<file path="src/rtl/serial_tx_frame.sv">
// serial_tx_frame
//   Serial frame transmitter. A parallel word is accepted through a
//   valid/ready handshake. It is then sent on the serial line as a frame:
//   one start bit (0), DATA_W data bits LSB first, an optional odd-parity
//   bit, and one stop bit (1). Every line bit is held for CLKS_PER_BIT
//   clock cycles.
//
// Ports
//   i_clk       clock, all state updates on the rising edge
//   i_reset     asynchronous active-high reset
//   i_in_valid  producer has a word on i_in_data
//   i_in_data   word to send, sampled only on an accept edge
//   o_in_ready  block can accept a word this cycle
//   o_out       serial line, idles high
//   o_busy      a frame is in progress
//   o_done      high throughout the stop-bit period of each frame
module serial_tx_frame #(
  parameter int DATA_W       = 8,
  parameter int PARITY_EN    = 1,
  parameter int CLKS_PER_BIT = 1
) (
  input  logic              i_clk,
  input  logic              i_reset,
  input  logic              i_in_valid,
  input  logic [DATA_W-1:0] i_in_data,
  output logic              o_in_ready,
  output logic              o_out,
  output logic              o_busy,
  output logic              o_done
);

  localparam int CW = (CLKS_PER_BIT > 1) ? $clog2(CLKS_PER_BIT) : 1;
  localparam int IW = (DATA_W > 1) ? $clog2(DATA_W) : 1;
  localparam logic [CW-1:0] LAST_TICK = CW'(CLKS_PER_BIT - 1);
  localparam logic [IW-1:0] LAST_IDX  = IW'(DATA_W - 1);

  typedef enum logic [2:0] {
    S_IDLE,
    S_START,
    S_DATA,
    S_PAR,
    S_STOP
  } state_t;

  state_t            r_state, w_state_next;
  logic [DATA_W-1:0] r_shift, w_shift_next;
  logic              r_parity, w_parity_next;
  logic [IW-1:0]     r_bit_idx, w_bit_idx_next;
  logic [CW-1:0]     r_timer, w_timer_next;

  logic w_tick;
  logic w_accept;

  // The last cycle of the current bit period.
  assign w_tick = (r_timer == LAST_TICK);

  // Ready in IDLE, and in the final stop cycle so that frames can follow
  // each other with no idle gap.
  assign o_in_ready = (r_state == S_IDLE) || ((r_state == S_STOP) && w_tick);
  assign w_accept   = i_in_valid && o_in_ready;

  // The outputs are decoded from registers only, so the inputs have no
  // path to the line.
  always_comb begin
    o_out = 1'b1;
    case (r_state)
      S_START: o_out = 1'b0;
      S_DATA:  o_out = r_shift[0];
      S_PAR:   o_out = r_parity;
      default: o_out = 1'b1;
    endcase
  end

  assign o_busy = (r_state != S_IDLE);
  assign o_done = (r_state == S_STOP);

  always_comb begin
    w_state_next   = r_state;
    w_shift_next   = r_shift;
    w_parity_next  = r_parity;
    w_bit_idx_next = r_bit_idx;
    w_timer_next   = r_timer;

    if (w_accept) begin
      w_state_next   = S_START;
      w_shift_next   = i_in_data;
      w_parity_next  = ~^i_in_data;
      w_bit_idx_next = '0;
      w_timer_next   = '0;
    end else if (r_state != S_IDLE) begin
      w_timer_next = w_tick ? '0 : r_timer + 1'b1;
      if (w_tick) begin
        case (r_state)
          S_START: begin
            w_state_next   = S_DATA;
            w_bit_idx_next = '0;
          end
          S_DATA: begin
            w_shift_next = r_shift >> 1;
            if (r_bit_idx == LAST_IDX) begin
              w_state_next = (PARITY_EN != 0) ? S_PAR : S_STOP;
            end else begin
              w_bit_idx_next = r_bit_idx + 1'b1;
            end
          end
          S_PAR:   w_state_next = S_STOP;
          S_STOP:  w_state_next = S_IDLE;
          default: w_state_next = S_IDLE;
        endcase
      end
    end
  end

  always_ff @(posedge i_clk or posedge i_reset) begin
    if (i_reset) begin
      r_state   <= S_IDLE;
      r_shift   <= '0;
      r_parity  <= 1'b0;
      r_bit_idx <= '0;
      r_timer   <= '0;
    end else begin
      r_state   <= w_state_next;
      r_shift   <= w_shift_next;
      r_parity  <= w_parity_next;
      r_bit_idx <= w_bit_idx_next;
      r_timer   <= w_timer_next;
    end
  end

endmodule

</file>
<file path="config.mk">
export PLATFORM = ihp-sg13g2
export DESIGN_NAME = serial_tx_frame
export DESIGN_NICKNAME = d
export VERILOG_FILES = /design/src/rtl/serial_tx_frame.sv
export SDC_FILE = /design/constraint.sdc
export NUM_CORES = 1
export LEC_CHECK = 0
export BUFFER_PORTS_ARGS = -buffer_cell sg13g2_buf_2
export CAP_MARGIN = 20
export CORE_MARGIN = 18
export CORE_UTILIZATION = 40
export DETAILED_ROUTE_END_ITERATION = 7
export PLACE_DENSITY_LB_ADDON = 0.15
export SYNTH_ARGS = -nofsm -noshare
export SYNTH_HDL_FRONTEND = slang
export SYNTH_SLANG_ARGS = --single-unit
</file>
<file path="constraint.sdc">
create_clock -name i_clk -period 1.1 [get_ports i_clk]
set_clock_uncertainty 0.2 [all_clocks]
set_input_delay 0.22 -clock i_clk [delete_from_list [all_inputs] [get_ports i_clk]]
set_output_delay 0.22 -clock i_clk [all_outputs]
set_load 0.02 [all_outputs]
</file>
Yosys cells after proc, flatten, opt, wreduce, memory -nomap -nowiden
Index checks and enable logic that the tools add are counted.
Widths: inputs -> output; s select.
{ "word_totals": {"ff_bits": 16, "input_bits": 11, "output_inout_bits": 4, "wordCells": 46} }
{ "classes": {"addsub": 2, "eq_ne": 8, "mux": 18, "bitwise": 1, "n_reduce_logical": 12} }
{ "op_table": {"columns": ["cell", "count"], "rows": [
  ["$mux 8", 4],
  ["$mux 3", 8],
  ["$pmux 3 s3", 1],
  ["$reduce_xnor 8->1", 1],
  ["$eq 3x2->1 const B", 2],
  ["$eq 3x3->1 const B", 2],
  ["$ne 3x3->1 const B", 2],
  ["$pmux 3 s2", 1],
  ["$reduce_and 3->1", 2],
  ["$reduce_bool 3->1", 2],
  ["$reduce_and 4->1", 1],
  ["$reduce_bool 2->1", 2],
  ["$add 3x1->3 const B", 1],
  ["$eq 3x1->1 const B", 1],
  ["$logic_not 3->1", 1],
  ["$mux 1", 3],
  ["$pmux 1 s3", 1],
  ["$logic_and 1x1->1", 2],
  ["$ne 2x1->1 const B", 1],
  ["$add 1x1->1 const B", 1],
  ["$logic_or 1x1->1", 1],
  ["$not 1->1", 1]
]} }

Depth between registers and ports, before layout
Gate-level depths: netlist (run 1).
{ "logic_depth": {"depth_word": 6, "ltp_mapped": 5, "mapped_depth_nobuf": 4} }

Worst setup path after synthesis (run 1)
Ideal clock, no wire load.
{ "synth_path": {"path_type": "register to output", "from": "register r_state[1]", "to": "output port o_busy", "t_arrival_ps": 674, "required_ps": 680, "path_slack_ps": 6, "path_stages_with_launch": 4, "path_buffers": 1, "path_cell_list": "dfrbpq_1 > buf_8 > nor2_1 > nand2b_1"} }
{ "synth_between": {"elab_chain_len": 1} }
{ "synth_rtl": {"columns": ["element", "line", "text"], "rows": [
  ["from (decl)", "45", "state_t r_state, w_state_next;"],
  ["from (signal assigned)", "122", "r_state <= w_state_next;"],
  ["$reduce_bool 3->1", "74", "assign o_busy = (r_state != S_IDLE);"],
  ["to (decl)", "28", "output logic o_busy,"]
]} }
Every way passes these cells.

Final worst setup path (run 1)
{ "layout_path": {"from": "register r_state[1]", "to": "output port o_out"} }
{ "layout_between": {"elab_chain_len": 2, "word_cells_on_any_way": 4, "cone_classes": "eq/ne: 3; mux: 1"} }
{ "layout_rtl": {"columns": ["element", "line", "text"], "rows": [
  ["$eq 3x2->1 / $eq 3x1->1 (equally long branches)", "66", "case (r_state)"],
  ["$pmux 1 s3 *", "66", null],
  ["to (decl)", "27", "output logic o_out,"]
]} }
Every way passes the cells marked *; elsewhere a longest branch is shown, timed or not.

==> impl_metrics.ini, run 1 <==
[outcome]
status = complete, but fails checks
violations = setup timing

[cts]
clockBufferDepth = 2
hold_buffers = 0
numClockSinks = 15
insertion_delay_ns = 0.18
numCtsBuffers = 5
cts_max_level = 2
clk_pin_slew_worst_paths_ns = 0.05
tritoncts = done
cts_root_buf = buf_2

[global_routing]
grt_overflow_total = 0
grtUsageTotal_pct = 4.18
grt_max_degree = 9
use_metal2_pct = 10.2
top_usage_layer = Metal2
grt_pass1_vias = 742
antenna_found_initial = 0
grtUsagemetal3_pct = 6.97
gr-usage-metal4_pct = 0
grt_pass1_wl_um = 4290

[placement]
place_congestion = 0.498
post-place-ws_ns = 0.0329
dpl-instance-area_mm2 = 0.00170
io_buffers = 14
post-dp-hpwl_um = 2030

[floorplanning]
core_mm2 = 0.00374
row_count = 16
dieArea_mm2 = 0.00969
initial_utilization_pct = 41.7
nWellTaps = 0
die_h_um = 98.5
die_w_um = 98.5
ios = 15

[worst_hold_path]
min_path_type = input pin to flop
min_from = i_in_valid

[pwr]
ir_drop_mv = 19.0
powerDensity_mw_per_mm2 = 1240
leakage_uw = 0.126

[worst_setup_path]
crit_chain = nor2b_2, o21ai_1, or2_2, buf_8
r2r_start = r_state[1]
rrSetupSlack_ns = -0.01
crit_path_end_kind = primary output
cp_max_fo = 3
slowest_delay_ns = 0.20
critPathBufInv = 1
startpoint = r_state[1]
cp_slowest_cell = dfrbpq_2
critPathLaunchType = flop
path_class = flop to primary output
crit_arrival_ns = 0.75
critPathTopFamily = simple AND/OR/NAND/NOR gates
worstPathRequired_ns = 0.68

[sta]
fmax_ghz = 0.855
finalSetupViolCount = 9
rsz0062_at_grt = true
relSlewSlack_pct = 93.0
slew_viol_final = 0
setup_ws_ns = -0.0699
fin_crit_sh_pct = 106
tightest_slew_ns = 0.175
hold_violations = 0
drv_fanout = 0
period_needed_ns = 1.17

[detailed_routing]
drtPass1Iterations = 4
drt-initial-drc-count = 36
detail-route-antenna-nets = 0
drt_wl_total_um = 2760
routedWlPerCell_um = 21.5
vias = 727
drc_errors = 0
vias_per_cell = 5.68

[yosys]
synth_flop_cell = dfrbpq_1
synth_cell_types = 20
yosys_warnings = 1
avgSynthCellArea_um2 = 16.1
synth_area_mm2 = 0.00156
syn_nets = 108
syn_inst = 97
yosysSeqAreaShare_pct = 47.1
ys_ff_latch = 15

[layout]
drive_gt1_share_pct = 30.5
final_cell_mix = buf_2 (21), o21ai_1 (14), dfrbpq_1 (13)
areaGrowthSynthToFinish_pct = 20.8
num-fill-cells = 230
fin_area_mm2 = 0.00189
fin_nets = 140
antenna_cells = 0
final_common_cell = buf_2

[flow_run]
cap_violations = 0
power by group:
part	switching [uW]	internal, uW
clock	124	92.6
sequential	115	1080
combinational	448	486
Yosys cell counts (2+ instances only):
cell	instances	area share, %
dfrbpq_1	15	47
o21ai_1	14	8.1
nand2b_1	11	6.4
a21oi_1	10	5.8
nor2_1	10	4.7
xnor2_1	8	7.4
nand3_1	5	2.9
nand2_1	4	1.9
and2_1	3	1.7
buf_8	3	4.5
inv_1	3	1.0
a22oi_1	2	1.4
nor2b_1	2	1.2
path summary, 6_finish.rpt:
path	endpoint	cells after the start
max	o_out	4
max in group asynchronous	r_shift[1]	3
min	r_parity	3
min reg2reg	r_parity	2
min in group asynchronous	r_bit_idx[0]	2
max reg2reg	r_shift[5]	7
logic make-up (layout without fill, tap and decap cells):
logic type             count (synthesis)  after routing  share of synthesized area [%]
AO/OA/AOI/OAI                         27             27                           16.3
AND/OR/NAND/NOR                       39             39                           22.1
flip-flops                            15             15                           47.1
XOR/XNOR                               9              9                           8.37
buffers and inverters                  7             38                           6.16
what timing repair did:
action / CTS / global route
setup buffers: 3 / 4
resized for setup: 9 / 5
pin swaps: 1 / 4
setup endpoints to repair: 4 / 14
final cells by class:
class                   count  area [um2]  share of cell area (%)
clock buffers               5        45.4                    2.41
flip-flops and latches     15         738                    39.2
repair buffers             29         328                    17.4
clock inverters             1        5.44                   0.289
multi-input cells          75         751                    39.8
inverters                   3        16.3                   0.866
routing by layer:
layer	wire length, um	up-vias	part of all wire, %
Metal1	-	399	-
Metal5	0	-	0
Metal2	1500	316	54
Metal4	73	0	2.6
Metal3	1180	12	43
state kept, by name, indices dropped and copies added, names as in the netlist:
register,flops
r_state,3
r_shift,8
r_parity,1
r_bit_idx,3
stage by stage:
step | TNS, ns | instances | utilization [%] | power, uW | hold slack (ns)
2_1_floorplan | 0 | 97 | - | 1780 | 0.0626
3_3_place_gp | 0 | 115 | 45.4 | 1930 | 0.0824
3_5_place_dp | 0 | 115 | 45.4 | 1940 | 0.0810
4_1_cts | -0.222 | 124 | 48.9 | 2280 | 0.0636
5_1_grt | -0.796 | 128 | 50.3 | 2480 | 0.0616
6_report | -0.201 | 128 | 50.3 | 2340 | 0.0705
worst reg2reg max path, stage by stage, from the launching register on:
cell,delay (ns)
dfrbpq_2,0.19
buf_2,0.09
buf_8,0.09
nand2b_2,0.11
a21oi_2,0.10
buf_2,0.12
nor2_1,0.04
a21oi_1,0.05
Note: power is estimated with default switching activity, not from simulation.
==> run 2, diff against run 1 <==
--- a/config.mk
+++ b/config.mk
@@ -11,6 +11,7 @@
 export CORE_UTILIZATION = 40
 export DETAILED_ROUTE_END_ITERATION = 7
 export PLACE_DENSITY_LB_ADDON = 0.15
+export SETUP_SLACK_MARGIN = 0.5
 export SYNTH_ARGS = -nofsm -noshare
 export SYNTH_HDL_FRONTEND = slang
 export SYNTH_SLANG_ARGS = --single-unit
==> run 2 against run 1 <==
  * The flow still finishes with violations (setup timing)
  * Hold slack got worse by 0.018 ns
  * Count of clock-buffer cells in the layout grew 2
  * Non-clock buffer count up 2
  * Via count rose by 4.5%
  * Sequential share of layout area shrank 2.2 points
  * Highest routed layer unchanged
==> impl_metrics.ini, run 2 (synthesized netlist as in run 1, its figures left out) <==
[outcome]
status = complete, but fails checks
violations = setup timing

[sta]
hold_violations = 0
fmax_ghz = 0.834
relSlewSlack_pct = 93.7
tns_ns = -0.591
drv_fanout = 0
slew_viol_final = 0
fin_crit_sh_pct = 109
period_needed_ns = 1.20
finalSetupViolCount = 14
tightest_slew_ns = 0.158
fin_worst_hold_slack_ns = 0.0523
setup_ws_ns = -0.0990
rsz0062_at_grt = true

[floorplanning]
ios = 15
core_mm2 = 0.00374
dieArea_mm2 = 0.00969
nWellTaps = 0
row_count = 16
die_h_um = 98.5
initial_utilization_pct = 41.7
die_w_um = 98.5

[worst_setup_path]
path_class = flop to primary output
crit_arrival_ns = 0.78
cp_max_fo = 4
worstPathRequired_ns = 0.68
critPathLaunchType = flop
crit_path_end_kind = primary output

[detailed_routing]
vias_per_cell = 5.76
drt-initial-drc-count = 44
detail-route-antenna-nets = 0
drtPass1Iterations = 3
routedWlPerCell_um = 22.0
metal2_length_um = 1580
drc_errors = 0
vias = 760
drt_wl_total_um = 2900
wl_metal3_um = 1290
wl_metal4_um = 32

[global_routing]
antenna_found_initial = 0
grt_max_degree = 9
grt_pass1_vias = 817
grt_pass1_wl_um = 4740
grtUsageTotal_pct = 4.67
grt_overflow_total = 0

[cts]
numCtsBuffers = 5
cts_root_buf = buf_2
numClockSinks = 15
cts_max_level = 2
insertion_delay_ns = 0.19
clk_pin_slew_worst_paths_ns = 0.06
clockBufferDepth = 2
tritoncts = done

[layout]
areaGrowthSynthToFinish_pct = 28.3
final_cell_mix = buf_2 (20), o21ai_1 (14), dfrbpq_1 (12)
top_register = r_shift
fin_nets = 142
final_common_cell = buf_2
reg_top3 = r_shift x8, r_bit_idx x3, r_state x3
drive_gt1_share_pct = 37.9
antenna_cells = 0
fin_util_pct = 53.4
largest_reg_flops = 8

[placement]
place_congestion = 0.502
post-dp-hpwl_um = 2080
io_buffers = 14
post-place-ws_ns = 0.0410

[pwr]
power_uw = 2500
leakage_uw = 0.120
ir_drop_mv = 6.97
powerDensity_mw_per_mm2 = 1250

[flow_run]
cap_violations = 0

[worst_hold_path]
min_path_type = input pin to async pin
-- run 2: cell types whose count changed in the layout (fill, tap and decap cells not counted), sizes merged --
cell	before	now
buf	34	38
-- run 2: through the flow --
step	std cells	instance area (um2)
floorplan	97	1600
global placement	115	1720
detailed placement	115	1720
CTS	130	1950
global route	132	2000
finish	132	2000
-- run 2: repair_timing --
item | CTS | global route
pin swaps | 2 | 2
hold buffers | 0 | 0
setup buffers | 7 | 2
gates resized for setup | 19 | 4
setup endpoints to repair | 29 | 19
-- run 2: layout make-up --
cell class | count | area [um2]
timing repair buffer | 31 | 397
multi-input combinational | 75 | 764
clock inverter | 1 | 5.44
clock buffer | 7 | 59.9
sequential | 15 | 740
fill | 232 | 1740
inverter | 3 | 34.5
-- run 2: worst paths after layout --
check | start | endpoint | slack, ns | cells past startpoint
max in group asynchronous | i_reset | r_bit_idx[2] | 0.51 | 3
hold / removal | i_reset | r_shift[3] | 0.05 | 2
hold reg to reg | r_parity | r_parity | 0.09 | 2
setup reg to reg | r_state[1] | r_shift[6] | -0.05 | 8
setup / recovery | r_state[1] | o_out | -0.1 | 4
min in group i_clk | i_in_valid | r_state[0] | 0.08 | 3
-- run 2: critical path: stages, from the launching register on --
cell and delay (ns):
dfrbpq_2 0.21, nor2b_2 0.11, o21ai_1 0.06, or2_2 0.14, buf_8 0.08
-- run 2: routing by layer --
layer   track usage [%]  share of wire (%)
Metal2             11.8                 54
Metal3             7.47                 45
Metal4                0                1.1
Metal5                0                  0
-- run 2: where the power goes --
group | total (uW) | internal [uW] | switching (uW)
Sequential | 1200 | 1080 | 124
Combinational | 1060 | 579 | 479
Clock | 243 | 113 | 130
Total | 2500 | 1770 | 733
==> run 3, diff against run 2 <==
--- a/config.mk
+++ b/config.mk
@@ -6,10 +6,10 @@
 export NUM_CORES = 1
 export LEC_CHECK = 0
 export BUFFER_PORTS_ARGS = -buffer_cell sg13g2_buf_2
-export CAP_MARGIN = 20
-export CORE_MARGIN = 18
-export CORE_UTILIZATION = 40
+export CAP_MARGIN = 30
+export CORE_AREA = 18 18 81 84
 export DETAILED_ROUTE_END_ITERATION = 7
+export DIE_AREA = 0 0 99 102
 export PLACE_DENSITY_LB_ADDON = 0.15
 export SETUP_SLACK_MARGIN = 0.5
 export SYNTH_ARGS = -nofsm -noshare
==> run 3 against run 2 <==
  * Hold slack lost 0.0048 ns
  * The flow still finishes with violations (setup timing)
  * Register-to-register slack lost 0.05 ns
  * Critical path type unchanged
  * Die area grew 4.2%
  * Largest cell class unchanged
  * Clock power grew 5%
  * Cell area grew 2.4%
  * First-iteration DRC count shrank 4.5%
  * Maximum frequency shrank 1.6%
  * Non-clock buffer count grew 6
==> impl_metrics.ini, run 3 (synthesized netlist as in run 1, its figures left out) <==
[layout]
reg_top3 = r_shift x8, r_bit_idx x3, r_state x3
fin_util_pct = 51.1
antenna_cells = 0
areaGrowthSynthToFinish_pct = 31.3
final_common_cell = buf_2
largest_reg_flops = 8
fin_nets = 148
drive_gt1_share_pct = 34.1
fin_cells = 138
num-fill-cells = 244
seq_area_um2 = 740
final_cell_mix = buf_2 (19), o21ai_1 (14), buf_1 (14)
fin_area_mm2 = 0.00205
top_register = r_shift
multi_input_area_um2 = 757

[detailed_routing]
drtPass1Iterations = 4
metal2_length_um = 1500
drt-initial-drc-count = 42
routedWlPerCell_um = 21.4
vias = 765
vias_per_cell = 5.54
wl_metal3_um = 1390
detail-route-antenna-nets = 0
drc_errors = 0
drt_wl_total_um = 2960
wl_metal4_um = 64

[sta]
tightest_slew_ns = 0.160
tns_ns = -0.478
slew_viol_final = 0
fin_crit_sh_pct = 111
period_needed_ns = 1.22
rsz0062_at_grt = true
finalSetupViolCount = 8
relSlewSlack_pct = 93.6
hold_violations = 0
fmax_ghz = 0.820
drv_fanout = 0
setup_ws_ns = -0.119

[worst_setup_path]
path_class = flop to primary output
cp_max_fo = 5
worstPathRequired_ns = 0.68
crit_arrival_ns = 0.80
crit_path_end_kind = primary output
critPathLaunchType = flop

[placement]
place_congestion = 0.485
io_buffers = 14
post-dp-hpwl_um = 2020
dp.cells = 114
dpl-instance-area_mm2 = 0.00169

[floorplanning]
die_w_um = 99
initial_utilization_pct = 38.9
die_h_um = 102
core_mm2 = 0.00401
ios = 15
nWellTaps = 0
row_count = 17
dieArea_mm2 = 0.0101

[cts]
numCtsBuffers = 5
cts_root_buf = buf_2
tritoncts = done
clockBufferDepth = 2
insertion_delay_ns = 0.20
clk_pin_slew_worst_paths_ns = 0.06
numClockSinks = 15
cts_max_level = 2

[global_routing]
grt_pass1_wl_um = 4520
grtUsageTotal_pct = 4.40
grt_overflow_total = 0
antenna_found_initial = 0
grt_pass1_vias = 734
grt_max_degree = 9

[flow_run]
cap_violations = 0

[pwr]
ir_drop_mv = 8.13
powerDensity_mw_per_mm2 = 1250
leakage_uw = 0.135

[outcome]
violations = setup timing
status = complete, but fails checks

[worst_hold_path]
min_path_type = input pin to async pin
[run 3: final timing paths]
kind	from	endpoint	slack (ns)	cells past startpoint
worst max-delay path	r_state[1]	o_out	-0.12	4
min in group i_clk	i_in_valid	r_parity	0.05	3
worst max register to register	r_state[1]	r_parity	-0.10	9
worst min-delay path	i_reset	r_shift[6]	0.05	2
worst min register to register	r_parity	r_parity	0.10	2
max in group asynchronous	i_reset	r_shift[0]	0.53	3
[run 3: repair_timing]
item / CTS / global route
gates cloned: 0 / 0
hold buffers: 0 / 0
pin swaps: 6 / 12
setup buffers: 12 / 4
setup endpoints to repair: 27 / 19
resized for setup: 15 / 7
[run 3: cell type report]
class	instances	share of cell area [%]
flip-flops and latches	15	36.1
clock buffers	7	2.92
repair buffers	37	22.2
inverters	3	1.51
clock inverters	1	0.266
multi-input cells	75	36.9
[run 3: per-stage QoR]
| step | total power (uW) | setup WS [ns] | hold WS, ns |
|---|---|---|---|
| 2_1_floorplan | 1820 | 0.111 | 0.0625 |
| 3_3_place_gp | 1920 | 0.0564 | 0.0779 |
| 3_5_place_dp | 1930 | 0.0485 | 0.0780 |
| 4_1_cts | 2400 | -0.116 | 0.0424 |
| 5_1_grt | 2730 | -0.184 | 0.0321 |
| 6_report | 2570 | -0.119 | 0.0475 |
[run 3: per-layer routing]
| metal | vias up | part of all wire, % | global-route usage [%] |
|---|---|---|---|
| Metal1 | 415 | - | - |
| Metal2 | 336 | 51 | 10.6 |
| Metal3 | 14 | 47 | 7.28 |
| Metal4 | 0 | 2.2 | 0 |
| Metal5 | - | 0 | 0 |
[run 3: power breakdown]
part | switching, uW | internal (uW)
Combinational | 487 | 631
Clock | 141 | 113
Sequential | 117 | 1080
[run 3: critical path, cell delays in order, from the launching register on]
cell and delay [ns]:
dfrbpq_2 0.22, nor2b_1 0.11, o21ai_1 0.06, or2_2 0.14
buf_8 0.08
